## src/rtl/ras_ckpt_stack.sv

```systemverilog
// Return-address stack with any-depth circular storage, call+return replace,
// and a single speculative checkpoint of {tos, count} for mispredict recovery.
module ras_ckpt_stack #(
    parameter int unsigned DEPTH = 2,
    parameter int unsigned VLEN  = 64,
    parameter int unsigned PTR_W = (DEPTH > 1) ? $clog2(DEPTH) : 1
) (
    input  logic             clk_i,
    input  logic             rst_i,
    input  logic             push_i,
    input  logic [VLEN-1:0]  push_addr_i,
    input  logic             pop_i,
    input  logic             flush_i,
    input  logic             ckpt_save_i,
    input  logic             ckpt_restore_i,
    output logic [VLEN-1:0]  top_addr_o,
    output logic             top_valid_o,
    output logic [PTR_W:0]   count_o,
    output logic             overflow_o,
    output logic             underflow_o
);

    localparam int unsigned     CW   = PTR_W + 1;
    localparam logic [PTR_W-1:0] LAST = PTR_W'(DEPTH - 1);
    localparam logic [CW-1:0]    FULL = CW'(DEPTH);

    logic [VLEN-1:0]  mem [DEPTH];
    logic [PTR_W-1:0] tos_q, tos_n, ckpt_tos_q, wr_idx;
    logic [CW-1:0]    count_q, count_n, ckpt_count_q;
    logic             overflow_q, overflow_n, underflow_q, underflow_n, wr_en;

    // Explicit wrap so non-power-of-two depths never index past the last entry.
    function automatic logic [PTR_W-1:0] inc(input logic [PTR_W-1:0] x);
        return (x == LAST) ? '0 : x + PTR_W'(1);
    endfunction

    function automatic logic [PTR_W-1:0] dec(input logic [PTR_W-1:0] x);
        return (x == '0) ? LAST : x - PTR_W'(1);
    endfunction

    always_comb begin
        tos_n       = tos_q;
        count_n     = count_q;
        wr_en       = 1'b0;
        wr_idx      = tos_q;
        overflow_n  = 1'b0;
        underflow_n = 1'b0;
        if (flush_i) begin
            tos_n   = '0;
            count_n = '0;
        end else if (ckpt_restore_i) begin
            tos_n   = ckpt_tos_q;
            count_n = ckpt_count_q;
        end else if (push_i && pop_i && count_q != '0) begin
            wr_en = 1'b1;
        end else if (push_i) begin
            tos_n  = inc(tos_q);
            wr_idx = inc(tos_q);
            wr_en  = 1'b1;
            if (count_q == FULL) begin
                overflow_n = 1'b1;
            end else begin
                count_n = count_q + CW'(1);
            end
        end else if (pop_i) begin
            if (count_q != '0) begin
                tos_n   = dec(tos_q);
                count_n = count_q - CW'(1);
            end else begin
                underflow_n = 1'b1;
            end
        end
    end

    always_ff @(posedge clk_i) begin
        if (rst_i) begin
            tos_q        <= '0;
            count_q      <= '0;
            ckpt_tos_q   <= '0;
            ckpt_count_q <= '0;
            overflow_q   <= 1'b0;
            underflow_q  <= 1'b0;
            for (int unsigned i = 0; i < DEPTH; i++) begin
                mem[i] <= '0;
            end
        end else begin
            tos_q       <= tos_n;
            count_q     <= count_n;
            overflow_q  <= overflow_n;
            underflow_q <= underflow_n;
            if (wr_en) begin
                mem[wr_idx] <= push_addr_i;
            end
            // Checkpoint takes the post-update state, so it follows flush/restore.
            if (ckpt_save_i) begin
                ckpt_tos_q   <= tos_n;
                ckpt_count_q <= count_n;
            end
        end
    end

    assign top_addr_o  = mem[tos_q];
    assign top_valid_o = (count_q != '0);
    assign count_o     = count_q;
    assign overflow_o  = overflow_q;
    assign underflow_o = underflow_q;

endmodule

```

## config.mk

```make
export PLATFORM = asap7
export DESIGN_NAME = ras_ckpt_stack
export DESIGN_NICKNAME = d
export VERILOG_FILES = /design/src/rtl/ras_ckpt_stack.sv
export SDC_FILE = /design/constraint.sdc
export NUM_CORES = 1
export LEC_CHECK = 0
export ABC_AREA = 1
export BUFFER_PORTS_ARGS = -buffer_cell BUFx4_ASAP7_75t_R
export CELL_PAD_IN_SITES_DETAIL_PLACEMENT = 0
export CELL_PAD_IN_SITES_GLOBAL_PLACEMENT = 1
export CORE_UTILIZATION = 41
export CORNER = WC
export CTS_CLUSTER_SIZE = 40
export DETAILED_ROUTE_END_ITERATION = 16
export MAX_ROUTING_LAYER = M5
export PLACE_DENSITY = 0.89
export SLEW_MARGIN = 5
export SYNTH_ARGS = -nofsm -noshare
export SYNTH_HDL_FRONTEND = slang
export SYNTH_SLANG_ARGS = --single-unit
```

## constraint.sdc

```tcl
# times in ps, capacitances in fF
create_clock -name clk_i -period 340 [get_ports clk_i]
set_clock_uncertainty 5 [all_clocks]
set_input_delay 17 -clock clk_i [delete_from_list [all_inputs] [get_ports clk_i]]
set_output_delay 17 -clock clk_i [all_outputs]
set_load 5 [all_outputs]
```

### After elaboration in Yosys (flattened, before gate mapping)

Memory sizes are Yosys's and may differ from the RTL's. A register that Yosys moved wholly into a read port is not among the register bits.
Index checks and enable logic that the tools add are counted.
Widths: inputs -> output; s select.

* bits in read-only memories: 0
* bits in latches: 0
* logic and storage cells: 54
* memory bits (writable): 128
* memories: 1
* flip-flop bits (word level): 8

Memories
* mem: words 2, bits a word 64, read ports 1, clocked after memory_dff 1, write ports 2, RTL line 27 `logic [VLEN-1:0] mem [DEPTH];`

* shift-type cells: 0
* div/mod/pow operators: 0
* bitwise logic cells: 2
* multipliers: 0
* multiplexer cells: 34
* reduce and logical (&&, ||, !) cells: 6
* add/subtract/negate cells: 4
* eq/ne operators: 1
* magnitude comparators: 0

Operator list (count)
* $mux 64: 1
* $reduce_or 64->1: 1
* $mux 1: 26
* $mux 2: 7
* $reduce_or 6->1: 1
* $reduce_or 5->1: 1
* $add 2x1->2 const B: 1
* $eq 2x2->1 const B: 1
* $logic_and 1x1->1: 2
* $not 1->1: 2
* $reduce_bool 2->1: 1
* $sub 2x1->2 const B: 1
* $add 1x1->1 const B: 1
* $sub 1x1->1 const B: 1

### Depth between registers and ports, before layout

* depth in word-level cells: 10
* depth in mapped cells: 8

### Worst setup path after synthesis

OpenSTA, ideal clock, no wires.

* path type: reg-to-reg
* from: reg count_q[0] (netlist: count_o[0])
* to: mem mem[1][23]
* path buffers: 2
* arrival time: 378.7 ps
* cell stages (with the launch flop): 9
* clock period less this slack: 413.6 ps
* setup time: 29.9 ps
* path slack: -73.6 ps
* cell sequence: DFFHQNx1 -> NAND2x2 -> NAND2x2 -> AO21x1 -> AOI21x1 -> BUFx12f -> BUFx12f -> NAND2x2 -> OAI21x1

RTL lines
* start, declared: RTL line 29 `logic [CW-1:0] count_q, count_n, ckpt_count_q;`
* start signal, assigned: RTL line 88 `count_q <= count_n;`
* end, declared: RTL line 27

==> results.toml <==
[status]
outcome = "complete, but fails checks"
violations = "setup timing"

[clock_tree]
clkSinkCount = 136
cts.reportedPaths.clkPinSlew_ps = 22
tritoncts = "built"
h-tree-depth = 4
cts_buffers = 17
clockBufferDepth = 2
worstSkewPairLatency_ps = 121
cts_root_buf = "BUFx4"

[synthesis]
postSynthCellCount = 626
ys_types = 18
synth.area.top_cells = "DFFHQNx1 42%, OAI21x1 16%, NAND2x1 11%"
synth_common_cells = "136 x DFFHQNx1, 131 x OAI21x1, 114 x NAND2x1"
yosysTopAreaCell = "DFFHQNx1"
synth_xor_area_share_pct = 0.170
synthAdderAreaFrac_pct = 0
synth_comb_area_leader = "compound AO/OA/AOI/OAI gates"
synth-compound-area-share_pct = 26.1
yosysWarningCount = 1
synth_area_um2 = 94.2
synth_seq_cells = 136
syn-mean-instance-area_um2 = 0.151
synth_flop_cell = "DFFHQNx1"
syn_nets = 697
synth_most_common_cell = "DFFHQNx1"
synth_top_area_share_pct = 42.1
synth-simple-area-share_pct = 21.9
ys_seq_area_share_pct = 42.1
synthArstFlopShare_pct = 0

[worst_setup_path]
cp-start-kind = "flip-flop"
crit_type = "flip-flop to flip-flop"
worstPathRequired_ps = 430
worstSetupEndpointType = "flip-flop"
crit_arrival_ps = 542
cp_max_fo = 4

[power_and_ir_drop]
p_leak_nw = 2300
comb_power_share_pct = 20.3
p_per_area_nw_per_um2 = 7260
clkPwrFrac_pct = 40.6
vdd_ir_drop_max_mv = 3.53
p_int_w = 0.000762
switchingPower_w = 0.000245
seqPwrFrac_pct = 39.1
total_power_w = 0.00101
p_sw_share_pct = 24.3

[layout]
fill_cells = 969
layoutNonFillerInstCount = 1147
final_util_pct = 61.9
syn2layout_area_growth_pct = 47.5
drive_gt1_share_pct = 53.2
final_nets = 1096
insertedDiodeCount = 0

[timing]
hold_violations = 0
timing.final.crit_period_ps = 453
maxSlewViolCount = 0
fmax_mhz = 2210
fin_tns_setup_ps = -18005
worst_pin_slew_ps = 89.3
setup_viol = 196
slew_headroom_pct = 72.1
final.setup.worst_slack_ps = -113
post-route-period-util_pct = 133
rsz0062_at_grt = "true"

[grt]
m3_usage_pct = 18.2
grt_pass1_wl_mm = 3.37
use_m2_pct = 18.8
grt_busiest_layer = "M2"
grtUsagem4_pct = 2.47
grt_pass1_vias = 7006
overflow = 0
grt_max_degree = 40
track_usage_pct = 11.2

[place]
port_buffers = 139
dp_hpwl_mm = 1.30
placed_cells = 882
gp_congestion = 0.555
preCtsSetupSlack_ps = -37.8

[die]
rows = 55
start_util_pct = 42.0
fp.dieArea_um2 = 294
fp.dieH_um = 17.2
ios = 140
core_um2 = 225
die_w_um = 17.2

[routing]
drtIter0Drc = 88
final_antenna_net_count = 0
wirelength_mm = 2.08
wl_m2_um = 807
via_per_inst = 6.15
drc = 0
m3_length_mm = 1.08
wire_per_inst_um = 1.81
wl_m4_um = 123
dr.pass1.iters = 3
dr_total_vias = 7058

[min_path]
hp-class = "input port to flip-flop"

[flow_run]
cap_viol_max_count = 0
sequential cells by signal (all words and copies together), names as in the netlist:
signal / count
ckpt_count_q: 2
ckpt_tos_q: 1
count_o: 2
mem: 128
overflow_o: 1
tos_q: 1
underflow_o: 1
worst max-delay path: stages, from the launching register on:
cell and delay, ps:
DFFHQNx3 133, BUFx2 48, BUFx6f 26, AO21x1 43
NAND2x1 26, OAI21x1 30, BUFx3 37, BUFx2 28
BUFx2 31, OAI21x1 18
power groups by stage:
stage / registers, W / clock network, W / logic, W
floorplan: 0.000406 / 0 / 0.0000988
global route: 0.000395 / 0.000425 / 0.000213
CTS: 0.000394 / 0.000413 / 0.000197
global placement: 0.000406 / 0 / 0.000145
detailed placement: 0.000406 / 0 / 0.000145
finish: 0.000394 / 0.000410 / 0.000205
cell usage in the layout (no fill, tap or decap), types with 2 or more instances in the layout:
cell      synthesis  layout
DFFHQNx1        136     135
BUFx24            0       2
AOI21x1          71      71
INVx1            15      13
OAI21x1         131     131
NAND2x1         114     113
NOR2x1            7       7
AND2x4            0       3
NAND3x1           4       3
BUFx2            16     228
AND5x1            2       2
AO21x1            7       7
NAND2x2          22      23
AOI22x1           2       2
AND2x2           67      64
BUFx12f          28      19
BUFx4             0      76
BUFx10            0      24
BUFx3             0      12
INVx3             0       2
BUFx6f            0      86
BUFx4f            0       5
path summary, 6_finish.rpt:
check | startpoint | end | slack [ps] | depth (start not counted)
setup / recovery | tos_q | mem[0][16] | -113 | 9
setup reg to reg | tos_q | mem[0][16] | -113 | 9
hold reg to reg | mem[0][7] | mem[0][7] | 69 | 1
hold / removal | ckpt_restore_i | underflow_o | 7 | 5
metrics by stage:
step                area (um2)  hold slack [ps]
floorplan                 94.3             6.07
global placement           109             45.7
detailed placement         109             46.1
CTS                        135            -62.7
global route               139             3.81
finish                     139             7.30
metal layers:
metal	part of all wire, %	vias to the layer above
M7	0	-
M1	-	2850
M3	52	305
M4	5.9	92
M5	3.5	0
M6	0	0
M2	39	3811
cell type report:
cell class	count	area [um2]	share of cell area, %
multi-input combinational	430	45.7	32.9
timing repair buffer	424	43.8	31.5
sequential	136	39.7	28.6
clock buffer	29	5.58	4.02
tap	110	3.21	2.31
inverter	16	0.787	0.566
clock inverter	2	0.175	0.126
what timing repair did:
action / 4_1_cts / 5_1_grt
setup buffers: 9 / 10
pin swaps: 1 / 4
resized for setup: 192 / 48
hold buffers: 187 / 20
hold endpoints to repair: 136 / 29
cloned: 8 / 4
endpoints found under the setup margin: 195 / 196
cells by family (layout without fill, tap and decap cells):
kind of cell,Yosys count,count (layout)
AO/OA/AOI/OAI,212,212
XOR/XNOR,1,1
buffers and inverters,60,471
flip-flops,136,136
AND/OR/NAND/NOR,217,217
Power figures use the tool's default switching activity.
